`src/rtl/fir_seq_counter.sv`:
```
// Terminal-count sequencer stepping FIR tap iterations per output sample.
// Optional tc_early look-ahead output: define FIR_SEQ_CNT_EARLY_EN.
module fir_seq_counter #(
    parameter int WIDTH        = 8,
    parameter bit WRAP_DEFAULT = 1'b0
) (
    input  logic             clk,
    input  logic             reset,
    input  logic             start,
    input  logic             en,
    input  logic             abort,
    input  logic             mode_wrap,
    input  logic [WIDTH-1:0] num,
    output logic [WIDTH-1:0] count,
    output logic             busy,
    output logic             flags,
    output logic             tc
`ifdef FIR_SEQ_CNT_EARLY_EN
    ,
    output logic             tc_early
`endif
);

    if (WIDTH < 2 || WIDTH > 32 || WRAP_DEFAULT > 1'b1) begin : g_param_check
        $error("fir_seq_counter: illegal parameter value");
    end

    typedef enum logic [1:0] {
        IDLE,
        RUN,
        DONE
    } state_t;

    state_t           state;
    state_t           state_n;
    logic [WIDTH-1:0] num_q;
    logic [WIDTH-1:0] num_n;
    logic             wrap_q;
    logic             wrap_n;
    logic [WIDTH-1:0] count_n;
    logic             flags_n;
    logic             tc_n;
    logic             busy_n;

    always_comb begin
        state_n = state;
        num_n   = num_q;
        wrap_n  = wrap_q;
        count_n = count;
        flags_n = flags;
        tc_n    = 1'b0;
        if (abort) begin
            state_n = IDLE;
            count_n = '0;
            flags_n = 1'b0;
        end else if (start) begin
            state_n = RUN;
            num_n   = num;
            wrap_n  = mode_wrap;
            count_n = '0;
            flags_n = 1'b0;
        end else if (state == RUN && en) begin
            // Compare before incrementing so all-ones never overflows.
            if (count == num_q) begin
                tc_n    = 1'b1;
                flags_n = 1'b1;
                if (wrap_q) begin
                    count_n = '0;
                end else begin
                    state_n = DONE;
                end
            end else begin
                count_n = count + WIDTH'(1);
            end
        end
        busy_n = (state_n == RUN);
    end

    always_ff @(posedge clk) begin
        if (reset) begin
            state  <= IDLE;
            num_q  <= '0;
            wrap_q <= 1'b0;
            count  <= '0;
            busy   <= 1'b0;
            flags  <= 1'b0;
            tc     <= 1'b0;
        end else begin
            state  <= state_n;
            num_q  <= num_n;
            wrap_q <= wrap_n;
            count  <= count_n;
            busy   <= busy_n;
            flags  <= flags_n;
            tc     <= tc_n;
        end
    end

`ifdef FIR_SEQ_CNT_EARLY_EN
    // Built from next-state values so it lines up with the registered count.
    always_ff @(posedge clk) begin
        if (reset) begin
            tc_early <= 1'b0;
        end else begin
            tc_early <= (state_n == RUN) && (count_n == num_n);
        end
    end
`endif

endmodule

```
`config.mk`:
```
export PLATFORM = ihp-sg13g2
export DESIGN_NAME = fir_seq_counter
export DESIGN_NICKNAME = d
export VERILOG_FILES = /design/src/rtl/fir_seq_counter.sv
export SDC_FILE = /design/constraint.sdc
export NUM_CORES = 1
export LEC_CHECK = 0
export BUFFER_PORTS_ARGS = -buffer_cell sg13g2_buf_1
export CORE_MARGIN = 20
export CORE_UTILIZATION = 46
export DETAILED_ROUTE_END_ITERATION = 10
export HOLD_SLACK_MARGIN = 0.05
export PLACE_DENSITY = 0.64
export SETUP_SLACK_MARGIN = 0.02
export SLEW_MARGIN = 20
export SYNTH_ARGS = -nofsm -noshare
export SYNTH_HDL_FRONTEND = slang
export SYNTH_SLANG_ARGS = --single-unit
export TNS_END_PERCENT = 20
```
`constraint.sdc`:
```
create_clock -name clk -period 3 [get_ports clk]
set_input_delay 0.15 -clock clk [delete_from_list [all_inputs] [get_ports clk]]
set_output_delay 0.15 -clock clk [all_outputs]
set_load 0.01 [all_outputs]
```
; After elaboration in Yosys (flattened, before gate mapping)
; Index checks and enable logic that the tools add are counted.
[classes]
addsub = 1
mul = 0
div_mod_pow = 0
magnitude_cmp = 0
eq_ne = 4
shifts = 0
n_mux = 8
bitwise_logic = 2
n_reduce_logical = 6
[ops]
columns = op, n
row1 = $mux 8, 2
row2 = $mux 2, 5
row3 = $add 8x1->8 const B, 1
row4 = $eq 8x8->1, 1
row5 = $reduce_and 2->1, 3
row6 = $eq 2x1->1 const B, 2
row7 = $reduce_or 4->1, 1
row8 = $reduce_or 3->1, 1
row9 = $ne 2x2->1 const B, 1
row10 = $not 1->1, 2
row11 = $logic_and 1x1->1, 1
row12 = $mux 1, 1
[word_totals]
regBits = 22
latch_bits = 0
ramBits = 0
mem_bits_ro = 0
input_bits = 14
output_inout_bits = 11
elab_cells = 28
n_memories = 0

; Depth between registers and ports, before layout
; Gate-level depths: netlist of run 1.
[logic_depth]
ltp_word = 6
mapped_depth = 6
ltp_nobuf = 4

; Least setup slack after synthesis of run 1
; OpenSTA, ideal clock, no wires.
[synth_path]
path_kind = reg-to-reg
from = reg count[1]
to = reg count[7]
setup_ns = 0.122
t_arrival_ns = 0.910
required_time_ns = 2.878
setup_slack_ns = 1.968
stages_incl_launch_ff = 7
n_path_buf = 2
synth_period_minus_slack_ns = 1.032
cell_sequence = dfrbpq_1 > buf_8 > nand4_1 > buf_4 > or4_1 > a221oi_1 > nand3b_1
[synth_via]
elab_chain_len = 3
word_cells_on_any_way = 5
cone_classes = add/sub (1) / eq/ne (2) / mux (1) / reduce/logical (1)
[synth_rtl]
columns = element, line
row1 = "start, declared", 14  ; output logic [WIDTH-1:0] count,
row2 = "start signal, assigned", 92  ; count <= count_n;
row3 = branches (longest 3 deep; another with $add 8x1->8), --
; Parallel ways; which one is timed is not known.
; A chain may end at the register's enable or synchronous reset.

; Final worst setup path of run 1
[layout_path]
from = reg count[1]
to = reg count[6]
; The elaborated chain is that of the path after synthesis.

==> results of run 1 <==
## logic make-up (layout without fill, tap and decap cells)
kind of cell | Yosys count | after routing | synth area share, %
simple gates | 88 | 88 | 33.7
compound gates | 25 | 25 | 10.8
flops | 22 | 22 | 43.2
buf+inv | 16 | 47 | 7.34
xor+xnor | 8 | 8 | 4.65
other cells | 1 | 22 | 0.291
## cells in the final DEF (no fill, tap or decap), types with 7 or more instances in the layout
master    synthesis  layout
buf_1             3      37
nand2_1          29      29
dfrbpq_1         22      22
tiehi             1      22
a21oi_1          11      11
or3_1             9       9
xnor2_1           8       8
nand4_1           7       7
nand2b_1          7       7
a221oi_1          7       7
## state kept, by name (all words and copies together), names as in the netlist
signal  cells
wrap_q      1
tc          1
busy        1
num_q       8
count       8
state       2
flags       1
## stage by stage
| stage | power (W) | area [um2] |
|---|---|---|
| after floorplan | 0.000447 | 2650 |
| after global placement | 0.000455 | 2750 |
| after detailed placement | 0.000456 | 2750 |
| after CTS | 0.000585 | 2830 |
| after global routing | 0.000604 | 2830 |
| final | 0.000579 | 2830 |
## worst max-delay path by stage
stage          slack [ps]  depth (start not counted)        to     start
2_1_floorplan        1970                          6  count[7]  count[1]
3_3_place_gp         1720                          5  count[7]  count[1]
3_5_place_dp         1670                          6  count[1]  count[1]
4_1_cts              1650                          6  count[1]  count[1]
5_1_grt              1510                          6  count[1]  count[1]
6_report             1650                          5  count[6]  count[1]
## worst max-delay path: cells and delay by family (launching register included)
family,cells,cell delay [ps]
AND/OR/NAND/NOR,3,720
AO/OA/AOI/OAI,1,140
buffers and inverters,1,150
flip-flops,1,220
## power by group through the flow
stage | Sequential [W] | Clock, W | Combinational, W
2_1_floorplan | 0.000411 | 0 | 0.0000357
3_3_place_gp | 0.000412 | 0 | 0.0000436
3_5_place_dp | 0.000412 | 0 | 0.0000443
4_1_cts | 0.000406 | 0.000134 | 0.0000444
5_1_grt | 0.000406 | 0.000147 | 0.0000499
6_report | 0.000407 | 0.000129 | 0.0000443
## final cells by class
class / count / area [um2] / share of cell area [%]
Multi-Input combinational cell: 121 / 1230 / 43.3
Sequential cell: 22 / 1080 / 38.0
Timing Repair Buffer: 37 / 269 / 9.48
Tie cell: 22 / 160 / 5.63
Clock buffer: 5 / 72.6 / 2.56
Inverter: 3 / 16.3 / 0.576
Clock inverter: 2 / 10.9 / 0.384
## cell usage after synthesis, drive strengths merged (3+ instances only)
cell / number / area share, %
nor2b: 6 / 2.2
buf: 13 / 6.7
o21ai: 6 / 2.2
nand4: 7 / 3.1
nand2: 29 / 8.4
a221oi: 7 / 4.1
or3: 9 / 4.6
a21oi: 12 / 4.6
nand3b: 4 / 2.0
and2: 5 / 1.8
nor2: 3 / 0.87
xnor2: 8 / 4.7
dfrbpq: 22 / 43
nor3: 3 / 1.1
nand2b: 7 / 2.5
or4: 4 / 2.3
nor4: 5 / 2.2
inv: 3 / 0.65
nand3: 4 / 1.5
## layer usage
metal	GRT usage, %	part of all wire (%)	vias up	wire length, um
Metal1	-	-	666	-
Metal2	12.6	48	535	2090
Metal3	8.10	49	35	2110
Metal4	0	3.4	0	148
Metal5	0	0	-	0
==> flow_metrics.tcl, run 1 <==
set metrics [dict create \
    syn_area_mm2 0.00250 \
    min_path_type "in2reg" \
    antenna_found_initial 0 \
    setup_violations 0 \
    crit_chain "buf_1, nand4_1, or4_1, a221oi_1, nand3b_1" \
    yosysWarnings 1 \
    clockBufferDepth 2 \
    tapCellCount 0 \
    core_mm2 0.00500 \
    layout_min_cycle_time_ps 1350 \
    period_share_pct 45.2 \
    clock_skew_ps 4.01 \
    rr_endpoint "count[6]" \
    avgRoutedWirePerCell_um 20.5 \
    path_class "reg2reg" \
    maxSlewViolCount 0 \
    worst_slack_ps 1650 \
    combPwrFrac_pct 7.6 \
    start_util_pct 50.0 \
    maxCapViolCount 0 \
    critPathArrivalTime_ps 1420 \
    p_switching_w 0.0000976 \
    grt_usage_pct 5.04 \
    slowest_stage "nand4_1" \
    route.detailed.drc 0 \
    dieArea_mm2 0.0129 \
    rsz0062_at_grt "no" \
    synthToLayoutAreaGrowth_pct 13.5 \
    p_leak_nw 142 \
    holdBufCountCts 0 \
    hold_viol_final 0 \
    cts-root-buf "buf_4" \
    min_from "num[4]" \
    whs_ps 124 \
    dp_slack_ps 1670 \
    firstDrtPassIters 4 \
    grt_pass1_vias 1243 \
    outcome "finished, final reports clean" \
    rrSetupSlack_ps 1650 \
    min_path_cells 3 \
    clock_sinks 22 \
    cts_tree "built" \
    clk_pin_slew_ps 50 \
    ys_ff_latch 22 \
    setup_tns_ps 0 \
    grt_pass1_wl_um 7170 \
    die_w_um 114 \
    cp.required_ps 3070 \
    dp.final_hpwl_um 3460 \
    place.port_buffers 24 \
    vias_per_cell 5.83 \
    max_slew.worst_pin.slew_ps 387 \
    numCtsBuffers 5 \
    power_switching_share_pct 16.8 \
    crit_fanout 8 \
    fill_cells 297 \
    vias 1236 \
    peakVddDrop_v 0.00225 \
    io_pins 25 \
    syn_inst 160 \
    grt_overflow 0 \
    synth-seq-area-share_pct 43.2 \
    die_y_um 114 \
    wl_um 4350 \
    pwr-share-clk_pct 22.2 \
    drv_fanout 0 \
    synth_top_flop_cell "dfrbpq_1" \
    fmax_ghz 0.738 \
    grt_max_degree 9 \
    final_util_pct 56.7 \
    end_kind "flip-flop" \
    layout.cells.non_filler 212 \
    core.rowCount 18 \
    drtIter0Drc 76 \
    p_per_area_mw_per_mm2 204 \
    syn_area_per_cell_um2 15.6 \
    clk_latency_ps 190 \
    place_inst 205 \
    timing.reg2reg.worst_path_depth 5 \
    cts_setup_buffers 0 \
    pwr-share-seq_pct 70.2 \
    start_kind "flip-flop" \
    cellInternalPower_w 0.000482 \
    place.gp.congestion 0.516 \
    drive_gt1_share_pct 2.83 \
    ctsResizeCount 0 \
    r2r_start "count[1]" \
    slowest_delay_ps 360 \
    max_slew_margin_pct 84.5 \
    n_antenna_cell 0 \
    ys_types 25 \
    min_to "num_q[4]" \
    final_nets 226 \
    antenna_left 0 \
    ctsHtreeMaxLevel 2 \
]
No activity file was read; power rests on OpenSTA's default activity.
==> run 2, diff against run 1 <==
- clock period: 3 -> 1.37 ns (I/O delays scaled with it)
==> run 2 against run 1 <==
  * Cell area is 7.1% higher
  * Via count is 5.7% higher
  * Die area is the same
  * Clock power up 120%
  * Global-route usage up 0.42 points
  * Total power increased by 120%
  * Sequential power grew 120%
  * Critical path depth unchanged
  * Critical path type unchanged
==> flow_metrics.tcl, run 2 (synthesized netlist as in run 1, its figures left out) <==
set metrics [dict create \
    die_w_um 114 \
    final_nets 241 \
    n_antenna_cell 0 \
    drtIter0Drc 73 \
    avgRoutedWirePerCell_um 20.5 \
    drv_fanout 0 \
    power_switching_share_pct 17.4 \
    layout_min_cycle_time_ps 1220 \
    most-common-layout-cells "buf_1, nand2_1, dfrbpq_1, tiehi, a21oi_1" \
    io_pins 25 \
    place.gp.congestion 0.509 \
    rrSetupSlack_ps 150 \
    grt_usage_pct 5.46 \
    grt_max_degree 9 \
    holdBufCountCts 10 \
    grt_pass1_vias 1302 \
    dieArea_mm2 0.0129 \
    final_common_cell "buf_1" \
    dp.final_hpwl_um 3550 \
    layout.cells.non_filler 227 \
    hold_viol_final 0 \
    combPwrFrac_pct 9.2 \
    core_mm2 0.00500 \
    slowest_stage "dfrbpq_1" \
    end_kind "flip-flop" \
    outcome "finished, final reports clean" \
    antenna_left 0 \
    clk_pin_slew_ps 50 \
    p_leak_nw 132 \
    slowest_delay_ps 270 \
    path_class "reg2reg" \
    ctsHtreeMaxLevel 2 \
    ctsResizeCount 0 \
    crit_fanout 8 \
    max_slew.worst_pin.slew_ps 313 \
    start_kind "flip-flop" \
    setup_violations 0 \
    numCtsBuffers 5 \
    rsz0062_at_grt "no" \
    setup_tns_ps 0 \
    place_inst 210 \
    maxCapViolCount 0 \
    clock_sinks 22 \
    pwr-share-seq_pct 68.5 \
    route.detailed.drc 0 \
    antenna_found_initial 0 \
    maxSlewViolCount 0 \
    vias_per_cell 5.75 \
    reg_top3 "count x8, num_q x8, state x2" \
    pwr-share-clk_pct 22.2 \
    r2r_start "count[2]" \
    worst-path-buf-inv 1 \
    fill_cells 292 \
    min_path_type "in2reg" \
    timing.reg2reg.worst_path_depth 5 \
    cts_tree "built" \
    clock_skew_ps 8.93 \
    rr_endpoint "count[3]" \
    crit_family "simple AND/OR/NAND/NOR gates" \
    core.rowCount 18 \
    cp.required_ps 1450 \
    fmax_ghz 0.817 \
    critPathArrivalTime_ps 1310 \
    cellInternalPower_w 0.00107 \
    min_path_cells 3 \
    tapCellCount 0 \
    min_from "start" \
    grt_overflow 0 \
    drive_gt1_share_pct 3.08 \
    p_per_area_mw_per_mm2 428 \
    p_switching_w 0.000226 \
    die_y_um 114 \
    wl_um 4640 \
    firstDrtPassIters 4 \
    place.port_buffers 24 \
    period_share_pct 89.3 \
    clockBufferDepth 2 \
    cts-root-buf "buf_4" \
    peakVddDrop_v 0.0104 \
    max_slew_margin_pct 87.5 \
    synthToLayoutAreaGrowth_pct 21.6 \
    cts_setup_buffers 0 \
    vias 1306 \
    grt_pass1_wl_um 7810 \
    clk_latency_ps 190 \
    start_util_pct 50.0 \
    min_to "busy" \
    crit_chain "xnor2_1, and4_1, buf_1, a221oi_1, or3_1" \
]
run 2: cell types whose count changed in the layout (fill, tap and decap cells not counted):
cell	before	now
dlygate4sd3_1	0	10
buf_1	37	41
buf_2	0	1
run 2: how the worst max path moves through the flow:
| stage | startpoint | to | slack, ps | cells after the start |
|---|---|---|---|---|
| 2_1_floorplan | count[1] | count[7] | 340 | 6 |
| 3_3_place_gp | count[2] | count[3] | 200 | 5 |
| 3_5_place_dp | count[2] | count[3] | 180 | 5 |
| 4_1_cts | count[2] | count[3] | 170 | 5 |
| 5_1_grt | count[3] | count[2] | 40 | 6 |
| 6_report | count[2] | count[3] | 150 | 5 |
run 2: power by group through the flow:
stage	sequential (W)	combinational (W)	clock, W
6_report	0.000890	0.000120	0.000289
5_1_grt	0.000890	0.000133	0.000324
4_1_cts	0.000890	0.000118	0.000300
3_5_place_dp	0.000902	0.000101	0
3_3_place_gp	0.000902	0.0000997	0
2_1_floorplan	0.000900	0.0000782	0
run 2: cell type report:
cell class                 instances  area (um2)  share of cell area [%]
clock buffer                       5        72.6                    2.39
clock inverter                     2        10.9                   0.359
inverter                           3        16.3                   0.538
multi-input combinational        121        1230                    40.5
sequential                        22        1080                    35.5
tie                               22         160                    5.26
timing repair buffer              52         470                    15.5
run 2: layer usage:
metal	wire length [um]	global-route usage [%]	up-vias
Metal2	2360	14.1	584
Metal1	-	-	696
Metal3	2140	8.44	26
Metal5	0	0	-
Metal4	147	0	0
run 2: tightest hold or removal path: stages:
cell and delay, ps:
buf_1 110, nand2_1 60, o21ai_1 40
run 2: per-stage QoR:
step	setup WS (ps)	instance area [um2]	util, %	hold slack, ps	power (W)
detailed placement	179	2790	55.8	242	0.00100
global placement	203	2790	55.8	236	0.00100
global route	37.7	3040	60.7	131	0.00135
floorplan	338	2650	-	164	0.000978
CTS	165	3040	60.7	119	0.00131
finish	146	3040	60.7	122	0.00130
==> run 3, diff against run 2 <==
--- a/config.mk
+++ b/config.mk
@@ -9,6 +9,6 @@
 export CORE_MARGIN = 20
-export CORE_UTILIZATION = 46
+export CORE_UTILIZATION = 56
 export DETAILED_ROUTE_END_ITERATION = 10
 export HOLD_SLACK_MARGIN = 0.05
-export PLACE_DENSITY = 0.64
+export PLACE_DENSITY = 0.76
 export SETUP_SLACK_MARGIN = 0.02
--- a/constraint.sdc
+++ b/constraint.sdc
@@ -3,2 +3,2 @@
 set_output_delay 0.0685 -clock clk [all_outputs]
-set_load 0.01 [all_outputs]
+set_load 0.05 [all_outputs]
==> run 3 against run 2 <==
  * Largest cell class unchanged
  * Non-clock buffer count grew 1
  * Worst setup slack lost 18 ps
  * Combinational power barely moved
  * Total power decreased by 5.9%
  * Sequential cell count unchanged
  * Routed wire length grew 4.5%
  * Fmax fell by 1.4%
  * Core utilization up 14 points
  * Cell area decreased by 0.72%
  * Hold slack got worse by 16 ps
  * Clock power is 25% lower
  * Clock skew is 0.63 ps higher
==> flow_metrics.tcl, run 3 (synthesized netlist as in run 1, its figures left out) <==
set metrics [dict create \
    cts_setup_buffers 0 \
    dp_slack_ps 164 \
    clock_sinks 22 \
    place.gp.congestion 0.505 \
    holdBufCountCts 10 \
    p_leak_nw 77.1 \
    p_total_w 0.00122 \
    outcome "finished, final reports clean" \
    max_slew.worst_pin.slew_ps 313 \
    clockBufferDepth 2 \
    core_mm2 0.00401 \
    cts-root-buf "buf_2" \
    clock_skew_ps 9.56 \
    numCtsBuffers 5 \
    grt_pass1_wl_um 7580 \
    dieArea_mm2 0.0114 \
    n_antenna_cell 0 \
    route.detailed.drc 0 \
    start_kind "flip-flop" \
    cts_tree "built" \
    final_common_cell "buf_1" \
    drv_fanout 0 \
    grt_overflow 0 \
    layout_min_cycle_time_ps 1240 \
    tapCellCount 0 \
    min_path_type "in2reg" \
    maxSlewViolCount 0 \
    rsz0062_at_grt "no" \
    drtIter0Drc 119 \
    ctsResizeCount 0 \
    avgRoutedWirePerCell_um 21.3 \
    crit_fanout 8 \
    synthToLayoutAreaGrowth_pct 20.7 \
    fill_cells 181 \
    io_pins 25 \
    die_y_um 107 \
    most-common-layout-cells "buf_1, nand2_1, dfrbpq_1, tiehi, a21oi_1" \
    max_slew_margin_pct 87.5 \
    final_nets 242 \
    vias 1340 \
    grt_usage_pct 6.19 \
    slowest_delay_ps 280 \
    maxCapViolCount 0 \
    hold_viol_final 0 \
    wl_metal2_um 2530 \
    crit_chain "xnor2_1, and4_1, buf_1, a221oi_1, or3_1" \
    drive_gt1_share_pct 2.63 \
    vias_per_cell 5.88 \
    dp.final_hpwl_um 3620 \
    fmax_ghz 0.805 \
    reg_top3 "count x8, num_q x8, state x2" \
    slowest_stage "dfrbpq_1" \
    core.rowCount 16 \
    worst_slack_ps 128 \
    rrSetupSlack_ps 130 \
    antenna_left 0 \
    grt_pass1_vias 1252 \
    antenna_found_initial 0 \
    setup_violations 0 \
    ctsHtreeMaxLevel 2 \
    clk_pin_slew_ps 70 \
    metal3RoutedLength_um 1970 \
    critPathArrivalTime_ps 1340 \
    path_class "reg2reg" \
    grt_max_degree 9 \
    cp.required_ps 1470 \
    start_util_pct 62.3 \
    wl_um 4850 \
    place.port_buffers 24 \
    worst-path-buf-inv 1 \
    peakVddDrop_v 0.00408 \
    crit_family "simple AND/OR/NAND/NOR gates" \
    firstDrtPassIters 4 \
    end_kind "flip-flop" \
    p_per_area_mw_per_mm2 406 \
    wl_metal4_um 326 \
    die_w_um 107 \
    setup_tns_ps 0 \
    period_share_pct 90.6 \
    clk_latency_ps 200 \
]
-- run 3: worst register-to-register path: cells and delay by family (launching register included) --
kind,cells,stage delay [ps]
and+or+nand+nor,2,390
buffers and inverters,1,200
AOI/OAI and AO/OA,1,130
xor gates and xnor gates,1,140
DFF,1,280
-- run 3: routing by layer --
metal / up-vias / track usage (%) / share of wire, %
Metal2: 585 / 17.2 / 52
Metal3: 53 / 8.42 / 41
Metal4: 3 / 0.261 / 6.7
Metal1: 699 / - / -
Metal5: - / 0 / 0.52
-- run 3: power by group --
group          internal (W)  switching (W)
logic             0.0000483      0.0000727
clock network     0.0000775       0.000139
registers          0.000879     0.00000609
-- run 3: area by class of cell --
cell class                 instances  area [um2]  share of cell area (%)
timing repair buffer              53         475                    15.8
inverter                           3        16.3                   0.542
sequential                        22        1080                    35.8
clock inverter                     2        10.9                   0.361
clock buffer                       5        45.4                    1.51
multi-input combinational        121        1230                    40.8
tie                               22         160                    5.30
-- run 3: worst paths after layout --
path                            startpoint  endpoint  cells after the start
worst max register to register    count[2]  count[4]                      5
worst min register to register       flags     flags                      2
worst min-delay path                 start      busy                      3
worst max-delay path              count[2]  count[4]                      5
-- run 3: through the flow --
step                      hold WS (ps)  cells  utilization [%]  cell area [um2]
final                              106    228             75.2             3010
after global routing               105    228             75.2             3010
after CTS                         93.8    228             75.2             3010
after detailed placement           238    211             69.7             2790
after global placement             234    211             69.7             2790
after floorplan                    164    181                -             2650
